[config.mk]
export PLATFORM = asap7
export DESIGN_NAME = decoder_scan_sequencer_flat
export DESIGN_NICKNAME = d
export VERILOG_FILES = /design/src/rtl/decoder_scan_sequencer_if.sv /design/src/rtl/decoder_scan_sequencer.sv /design/src/flat_wrapper.sv
export SDC_FILE = /design/constraint.sdc
export NUM_CORES = 1
export LEC_CHECK = 0
export BUFFER_PORTS_ARGS = -buffer_cell BUFx2_ASAP7_75t_R
export CORE_MARGIN = 1
export CORE_UTILIZATION = 45
export CORNER = TC
export DETAILED_ROUTE_END_ITERATION = 6
export PLACE_DENSITY = 0.7
export SLEW_MARGIN = 20
export SYNTH_ARGS = -nofsm -noshare
export SYNTH_HDL_FRONTEND = slang
export SYNTH_SLANG_ARGS = --single-unit
[constraint.sdc]
# times in ps, capacitances in fF
create_clock -name clk -period 410 [get_ports clk]
set_clock_uncertainty 20 [all_clocks]
set_input_delay 82 -clock clk [delete_from_list [all_inputs] [get_ports clk]]
set_output_delay 82 -clock clk [all_outputs]
set_load 5 [all_outputs]
[src/rtl/decoder_scan_sequencer_if.sv]
// Control and decoder-drive signals between a scan controller and the sequencer.
interface decoder_scan_sequencer_if;
    logic       run;
    logic       hold;
    logic [2:0] last_idx;
    logic       B0;
    logic       B1;
    logic       B2;
    logic       E;
    logic       frame_done;

    modport master (
        output run,
        output hold,
        output last_idx,
        input  B0,
        input  B1,
        input  B2,
        input  E,
        input  frame_done
    );

    modport slave (
        input  run,
        input  hold,
        input  last_idx,
        output B0,
        output B1,
        output B2,
        output E,
        output frame_done
    );
endinterface

[src/rtl/decoder_scan_sequencer.sv]
// Drives a 3-to-8 decoder: per index a blanking gap (E low) then a dwell (E high),
// with the address only ever moving while E is low. Pulses frame_done at frame end.
module decoder_scan_sequencer #(
    parameter int unsigned DWELL_CYCLES = 1000,
    parameter int unsigned BLANK_CYCLES = 4,
    parameter int unsigned CNT_W        = 16
) (
    input  logic                     clk,
    input  logic                     rst_n,
    decoder_scan_sequencer_if.slave  bus
);

    localparam logic [CNT_W-1:0] BLANK_LOAD = CNT_W'(BLANK_CYCLES - 1);
    localparam logic [CNT_W-1:0] DWELL_LOAD = CNT_W'(DWELL_CYCLES - 1);
    localparam logic [CNT_W-1:0] CNT_ONE    = CNT_W'(1);

    typedef enum logic [1:0] {
        ST_IDLE  = 2'd0,
        ST_BLANK = 2'd1,
        ST_DWELL = 2'd2
    } state_t;

    state_t           state, state_nxt;
    logic [2:0]       idx, idx_nxt;
    logic [CNT_W-1:0] cnt, cnt_nxt;
    logic [2:0]       b, b_nxt;
    logic             e, e_nxt;
    logic             fd, fd_nxt;

    // State and output registers
    always_ff @(posedge clk or negedge rst_n) begin
        if (!rst_n) begin
            state <= ST_IDLE;
            idx   <= 3'd0;
            cnt   <= '0;
            b     <= 3'd0;
            e     <= 1'b0;
            fd    <= 1'b0;
        end else begin
            state <= state_nxt;
            idx   <= idx_nxt;
            cnt   <= cnt_nxt;
            b     <= b_nxt;
            e     <= e_nxt;
            fd    <= fd_nxt;
        end
    end

    // Next-state and next-output logic
    always_comb begin
        state_nxt = state;
        idx_nxt   = idx;
        cnt_nxt   = cnt;
        b_nxt     = b;
        e_nxt     = e;
        fd_nxt    = 1'b0;

        if (!bus.run) begin
            // E drops on the stop edge; the address clears only one edge later
            state_nxt = ST_IDLE;
            e_nxt     = 1'b0;
            if (state == ST_IDLE) begin
                b_nxt = 3'd0;
            end
        end else begin
            case (state)
                ST_IDLE: begin
                    state_nxt = ST_BLANK;
                    idx_nxt   = 3'd0;
                    cnt_nxt   = BLANK_LOAD;
                    b_nxt     = 3'd0;
                    e_nxt     = 1'b0;
                end
                ST_BLANK: begin
                    b_nxt = idx;
                    e_nxt = 1'b0;
                    if (cnt == '0) begin
                        state_nxt = ST_DWELL;
                        cnt_nxt   = DWELL_LOAD;
                        e_nxt     = 1'b1;
                    end else begin
                        cnt_nxt = cnt - CNT_ONE;
                    end
                end
                ST_DWELL: begin
                    if (!bus.hold) begin
                        if (cnt == '0) begin
                            state_nxt = ST_BLANK;
                            cnt_nxt   = BLANK_LOAD;
                            e_nxt     = 1'b0;
                            // last_idx is only looked at here; a shrink below idx wraps
                            if (idx >= bus.last_idx) begin
                                idx_nxt = 3'd0;
                                fd_nxt  = 1'b1;
                            end else begin
                                idx_nxt = idx + 3'd1;
                            end
                        end else begin
                            cnt_nxt = cnt - CNT_ONE;
                        end
                    end
                end
                default: begin
                    state_nxt = ST_IDLE;
                    e_nxt     = 1'b0;
                end
            endcase
        end
    end

    assign bus.B0         = b[0];
    assign bus.B1         = b[1];
    assign bus.B2         = b[2];
    assign bus.E          = e;
    assign bus.frame_done = fd;

endmodule

[src/flat_wrapper.sv]
// flat-port wrapper written by rule: the top's interface ports become plain ports
module decoder_scan_sequencer_flat 
#(
    parameter int unsigned DWELL_CYCLES = 1000,
    parameter int unsigned BLANK_CYCLES = 4,
    parameter int unsigned CNT_W        = 16
)
  (clk, rst_n, bus_run, bus_hold, bus_last_idx, bus_B0, bus_B1, bus_B2, bus_E, bus_frame_done);
  decoder_scan_sequencer_if bus_i ();
  input  logic clk;
  input  logic rst_n;
  input wire logic [$bits(bus_i.run)-1:0] bus_run;
  input wire logic [$bits(bus_i.hold)-1:0] bus_hold;
  input wire logic [$bits(bus_i.last_idx)-1:0] bus_last_idx;
  output wire logic [$bits(bus_i.B0)-1:0] bus_B0;
  output wire logic [$bits(bus_i.B1)-1:0] bus_B1;
  output wire logic [$bits(bus_i.B2)-1:0] bus_B2;
  output wire logic [$bits(bus_i.E)-1:0] bus_E;
  output wire logic [$bits(bus_i.frame_done)-1:0] bus_frame_done;
  assign bus_i.run = bus_run;
  assign bus_i.hold = bus_hold;
  assign bus_i.last_idx = bus_last_idx;
  assign bus_B0 = bus_i.B0;
  assign bus_B1 = bus_i.B1;
  assign bus_B2 = bus_i.B2;
  assign bus_E = bus_i.E;
  assign bus_frame_done = bus_i.frame_done;
  decoder_scan_sequencer #(.DWELL_CYCLES(DWELL_CYCLES), .BLANK_CYCLES(BLANK_CYCLES), .CNT_W(CNT_W)) u_core (.clk(clk), .rst_n(rst_n), .bus(bus_i));
endmodule
==> metrics.cfg, run 1 <==
[routing]
vias=1410
first_pass_iters=4
route.detailed.drc=0
drt_iter0_drc=26
wirelength_m2_um=141
antenna_left=0
route.m3.wl_um=175
wl_per_cell_um=1.53
wl_um=348
wl_m4_um=25
via_per_inst=6.18

[floorplanning]
core_area_um2=46.7
num_rows=25
die_h_um=8.94
dieArea_um2=79.9
io_pins=12
die_w_um=8.94
initial_core_util_pct=46.5

[power]
power_frac_comb_pct=43.4
vdd_drop_max_mv=1.93
power_w=0.000209
p_seq_share_pct=43.0
switching_power_w=0.0000813
pwr_density_cell_nw_per_um2=8400
p_clk_share_pct=13.6
p_int_w=0.000128
leakagePower_nw=16.8
switching_share_pct=38.8

[cells_and_area]
seqCellArea_um2=9.86
final_nets=187
fillers=239
antennaDiodeCount=0
layout-drive-gt1-share_pct=33.1
final_core_util_pct=53.4
fin_area_um2=24.9
area_growth_pct=15.0
multi_input_area_um2=10.8

[global_routing]
grt_util_m4_pct=1.52
grt_max_degree=27
gr-usage-m3_pct=12.1
grt-ovfl-total=0
grt_pass1_wl_um=586
use_m2_pct=12.6
busiest_layer=M2
grt.total_usage_pct=5.70
grt_pass1_vias=1333

[critical_path]
critPathLaunchType=flop
reg2reg_from=u_core.state[1]
crit_path_top_delay_cell=DFFASRHQNx1
path_cells=OA21x2 > OA31x2 > AND5x1 > XNOR2x2 > AND2x2
end_kind=flop
crit_required_ps=424
worstPathArrival_ps=341
critical-path-top-delay-family=compound AO/OA/AOI/OAI gates
setup.worst_path.start=u_core.state[1]
path_buf_inv=0
critical_path_class=flop to flop
worst-path-max-fanout=19
critPathMaxStageDelay_ps=95

[clocking]
post_cts_resize_count=0
clock_path_buffers=2
cts_inserted_buffers=3
htreeDepth=1
clkSlewWorstSetupHoldPaths_ps=40
hold_buffers=0
postCtsSetupBuffers=0
clock-sinks=26
root_buffer=BUFx2
cts_tree=built
clock_latency_ps=49

[place]
placed_area_um2=24.7
portBuffers=11
gp_congestion=0.519
hpwl_um=261

[timing]
fin_tns_setup_ps=0
setup_violations=0
worst_pin_slew_ps=112
hold_viol_final=0
finalCritPeriodShare_pct=79.7
rsz0062_at_grt=false
fin_crit_ps=327
clock.fmax_mhz=3060
max-slew-margin-rel_pct=64.9
slew_viol_final=0

[yosys]
syn_area_um2=21.7
ys_seq_area_share_pct=45.5
yosysTopAreaCell=DFFASRHQNx1
syn_area_per_cell_um2=0.152
synth_top_cell_area_share_pct=45.5
ys_top_cells_by_area=DFFASRHQNx1 45%, OA21x2 7.1%, AND2x2 5.2%
synthCells=143
yosysUniqueCellTypes=28
ys_ff_latch=26
yosysWarnings=1

[run_status]
status=complete, no violations

[flow_run]
maxCapViolations=0

[min_path]
min_path_type=input pin to asynchronous set/reset pin

==> worst register-to-register path: stages (launching register included) <==
cell         delay [ps]
DFFASRHQNx1          95
OA21x2               38
OA31x2               61
AND5x1               54
XNOR2x2              25
AND2x2               19
==> placed cells by master (no fill, tap or decap), drive strengths merged <==
cell	Yosys	routed
OA31	2	2
OA211	3	3
NOR2	8	8
AOI21	2	2
OAI21	2	2
AND5	3	3
AOI22	1	1
AO21	6	6
BUF	4	14
AO221	1	1
XNOR2	7	7
OA21	15	15
OR3	1	1
OR2	1	1
AOI221	1	1
TIEHI	1	26
NAND2	5	5
AND2	13	13
AO32	1	1
DFFASRHQN	26	26
AOI211	1	1
INV	15	15
AND3	12	12
AND4	9	9
OAI22	3	3
==> kinds of logic (layout without fill, tap and decap cells) <==
group,count (synthesis),count (layout),synth area share (%)
buffers and inverters,19,29,4.51
other,1,26,0.202
AND/OR/NAND/NOR,52,52,23.7
XOR/XNOR,7,7,5.18
AO/OA/AOI/OAI,38,38,21.0
flip-flops,26,26,45.5
==> worst paths after layout <==
kind                                         endpoint  slack (ps)  cells after the start
worst max-delay path                    u_core.cnt[7]          83                      5
worst min-delay path                    u_core.idx[2]          23                      1
worst max register to register          u_core.cnt[7]          83                      5
worst min register to register         u_core.cnt[15]          35                      1
max in group asynchronous               u_core.cnt[9]         320                      1
min in group clk                u_core.bus.frame_done          32                      2
==> cell usage after synthesis (all sizes together) <==
master	number
AND2	13
AND3	12
AND4	9
AND5	3
AO21	6
AO221	1
AO32	1
AOI21	2
AOI211	1
AOI22	1
AOI221	1
BUF	4
DFFASRHQN	26
INV	15
NAND2	5
NOR2	8
OA21	15
OA211	3
OA31	2
OAI21	2
OAI22	3
OR2	1
OR3	1
TIEHI	1
XNOR2	7
==> layout make-up <==
type	count	share of cell area (%)
Clock buffer	3	0.877
Timing Repair Buffer	11	3.22
Sequential cell	26	39.5
Inverter	15	2.63
Tap cell	50	5.85
Tie cell	26	4.56
Multi-Input combinational cell	97	43.3
==> sequential cells by signal, indices dropped and copies added (netlist names) <==
signal                 count
u_core.cnt                16
u_core.bus.E               1
u_core.bus.frame_done      1
u_core.b                   3
u_core.state               2
u_core.idx                 3
==> power by group through the flow <==
stage	registers, W	clock network [W]	logic [W]
after floorplan	0.0000884	0	0.0000838
after global placement	0.0000913	0	0.0000897
after detailed placement	0.0000922	0	0.0000905
after CTS	0.0000899	0.0000293	0.0000910
after global routing	0.0000911	0.0000312	0.0000949
final	0.0000900	0.0000284	0.0000909
==> layer usage <==
metal	up-vias	part of all wire (%)
M2	794	41
M5	0	1.7
M1	547	-
M6	0	0
M7	-	0
M3	59	50
M4	10	7.2
==> through the flow <==
| stage | hold slack [ps] | setup WS [ps] | instances |
|---|---|---|---|
| 4_1_cts | 22.8 | 86.0 | 228 |
| 2_1_floorplan | 32.8 | 113 | 168 |
| 3_3_place_gp | 35.1 | 83.4 | 225 |
| 3_5_place_dp | 36.5 | 81.6 | 225 |
| 6_report | 22.6 | 83.4 | 228 |
| 5_1_grt | 22.6 | 77.5 | 228 |
Note: power is estimated with default switching activity, not from simulation.
==> inputs of run 2 (changes only) <==
==> constraint.sdc (replaced) <==
# times in ps, capacitances in fF
create_clock -name clk -period 310 [get_ports clk]
set_clock_uncertainty 20 [all_clocks]
set_input_delay 62 -clock clk [delete_from_list [all_inputs] [get_ports clk]]
set_output_delay 62 -clock clk [all_outputs]
set_load 5 [all_outputs]
==> metrics.cfg, run 2 (synthesized netlist as in run 1, its figures left out) <==
[run_status]
status=complete, no violations

[routing]
antenna_left=0  ; unchanged
wl_per_cell_um=1.50  ; -1.5%
vias=1454  ; +3.1%
route.detailed.drc=0  ; unchanged
drt_iter0_drc=7  ; -73%
via_per_inst=6.06  ; -2.0%
first_pass_iters=3  ; -1
wl_um=361  ; +3.7%

[timing]
clock.fmax_mhz=3350  ; +9.5%
hold_viol_final=0  ; unchanged
setup_violations=0  ; unchanged
fin_tns_setup_ps=0  ; unchanged
slew_viol_final=0  ; unchanged
worst_pin_slew_ps=115  ; +2.17 ps
rsz0062_at_grt=false
fin_crit_ps=298  ; -28.4 ps
max-slew-margin-rel_pct=64.2  ; -0.68 points
finalCritPeriodShare_pct=96.2  ; +17 points

[power]
switching_power_w=0.000111  ; +37%
pwr_density_cell_nw_per_um2=11500  ; +37%
power_frac_comb_pct=45.8  ; +2.4 points
vdd_drop_max_mv=2.66  ; +38%
p_seq_share_pct=37.6  ; -5.4 points
power_w=0.000300  ; +44%
switching_share_pct=37.1  ; -1.7 points
p_clk_share_pct=16.6  ; +3.0 points
leakagePower_nw=18.8  ; +12%
p_int_w=0.000189  ; +48%

[cells_and_area]
fillers=244  ; +2.1%
reg_top3=u_core.cnt: 16 flops, u_core.b: 3 flops, u_core.idx: 3 flops
final_cell_mix=26 x DFFASRHQNx1, 26 x TIEHIx1, 15 x INVx1, 15 x OA21x2, 14 x BUFx2
final_nets=198  ; +5.9%
antennaDiodeCount=0  ; unchanged
largest_register_ff_count=16  ; unchanged
layout-drive-gt1-share_pct=37.4  ; +4.2 points
top_register=u_core.cnt
area_growth_pct=20.2

[clocking]
clock_path_buffers=2  ; unchanged
clock-sinks=26  ; unchanged
htreeDepth=1  ; unchanged
cts_inserted_buffers=3  ; unchanged
clkSlewWorstSetupHoldPaths_ps=44  ; +4 ps
root_buffer=BUFx2
clock_latency_ps=51  ; about the same
post_cts_resize_count=0  ; unchanged
postCtsSetupBuffers=0  ; unchanged
cts_tree=built
hold_buffers=0  ; unchanged

[floorplanning]
die_h_um=8.94  ; unchanged
dieArea_um2=79.9  ; unchanged
io_pins=12  ; unchanged
initial_core_util_pct=46.5  ; unchanged
num_rows=25  ; unchanged
core_area_um2=46.7  ; unchanged
die_w_um=8.94  ; unchanged

[global_routing]
grt_pass1_wl_um=605  ; +3.2%
grt_max_degree=27  ; unchanged
grt-ovfl-total=0  ; unchanged
grt_pass1_vias=1362  ; +2.2%
grt.total_usage_pct=5.98  ; +0.28 points

[critical_path]
reg2reg_depth=5  ; unchanged
r2r_slack_ps=12  ; -72 ps
reg2reg_from=u_core.cnt[10]
regToRegEndpoint=u_core.idx[2]
worstPathArrival_ps=314  ; -27 ps
end_kind=flop
critical_path_class=flop to flop
worst-path-max-fanout=6  ; -13
crit_required_ps=325  ; -99 ps
critPathLaunchType=flop

[min_path]
min_path_type=input pin to asynchronous set/reset pin

[place]
gp_congestion=0.514  ; -1.0%
hpwl_um=279  ; +6.9%
portBuffers=11  ; unchanged

[flow_run]
maxCapViolations=0  ; unchanged

-- run 2: changes by cell type in the layout (fill, tap and decap cells not counted), sizes merged --
cell  before  now
BUF       14   26
-- run 2: area by class of cell --
class	instances	area, µm²	share of cell area (%)
Tap cell	50	1.46	5.59
Tie cell	26	1.14	4.36
Timing Repair Buffer	22	1.76	6.77
Clock buffer	4	0.394	1.51
Inverter	15	0.656	2.52
Sequential cell	26	9.86	37.8
Multi-Input combinational cell	97	10.8	41.4
-- run 2: power by group through the flow --
stage / Combinational, W / Clock [W] / Sequential [W]
2_1_floorplan: 0.000111 / 0 / 0.000117
3_3_place_gp: 0.000136 / 0 / 0.000115
3_5_place_dp: 0.000137 / 0 / 0.000116
4_1_cts: 0.000137 / 0.0000508 / 0.000113
5_1_grt: 0.000143 / 0.0000531 / 0.000115
6_report: 0.000138 / 0.0000499 / 0.000113
-- run 2: how the worst max path moves through the flow --
stage                         startpoint             to  slack (ps)  cells after the start
after global routing      u_core.cnt[10]  u_core.idx[2]           7                      5
final                     u_core.cnt[10]  u_core.idx[2]          12                      5
after detailed placement  u_core.cnt[11]  u_core.idx[2]          19                      5
after global placement    u_core.cnt[11]  u_core.idx[2]          24                      5
after CTS                 u_core.cnt[11]  u_core.idx[2]          13                      5
after floorplan            u_core.cnt[0]  u_core.idx[2]          16                      5
-- run 2: per-layer routing --
layer | track usage [%] | wire length, µm | vias to the layer above
M1 | - | - | 570
M2 | 12.4 | 134 | 825
M3 | 13.3 | 198 | 51
M4 | 1.52 | 22 | 8
M5 | 1.59 | 6 | 0
M6 | 0 | 0 | 0
M7 | 0 | 0 | -
-- run 2: worst max-delay path: stages, from the launching register on --
cell and delay, ps:
DFFASRHQNx1 76, AND4x1 43, AND5x2 52, OA21x2 31, AND5x2 40, AO221x2 22
-- run 2: stage by stage --
| step | instances | util, % | hold WS, ps | setup WS (ps) | cell area, µm² |
|---|---|---|---|---|---|
| 4_1_cts | 240 | 55.9 | 2.32 | 13.3 | 26.1 |
| 3_3_place_gp | 236 | 55.0 | 35.2 | 23.5 | 25.7 |
| 5_1_grt | 240 | 55.9 | 4.54 | 7.04 | 26.1 |
| 3_5_place_dp | 236 | 55.0 | 36.4 | 19.4 | 25.7 |
| 2_1_floorplan | 168 | - | 20.8 | 16.0 | 22.8 |
| 6_report | 240 | 55.9 | 1.94 | 11.8 | 26.1 |
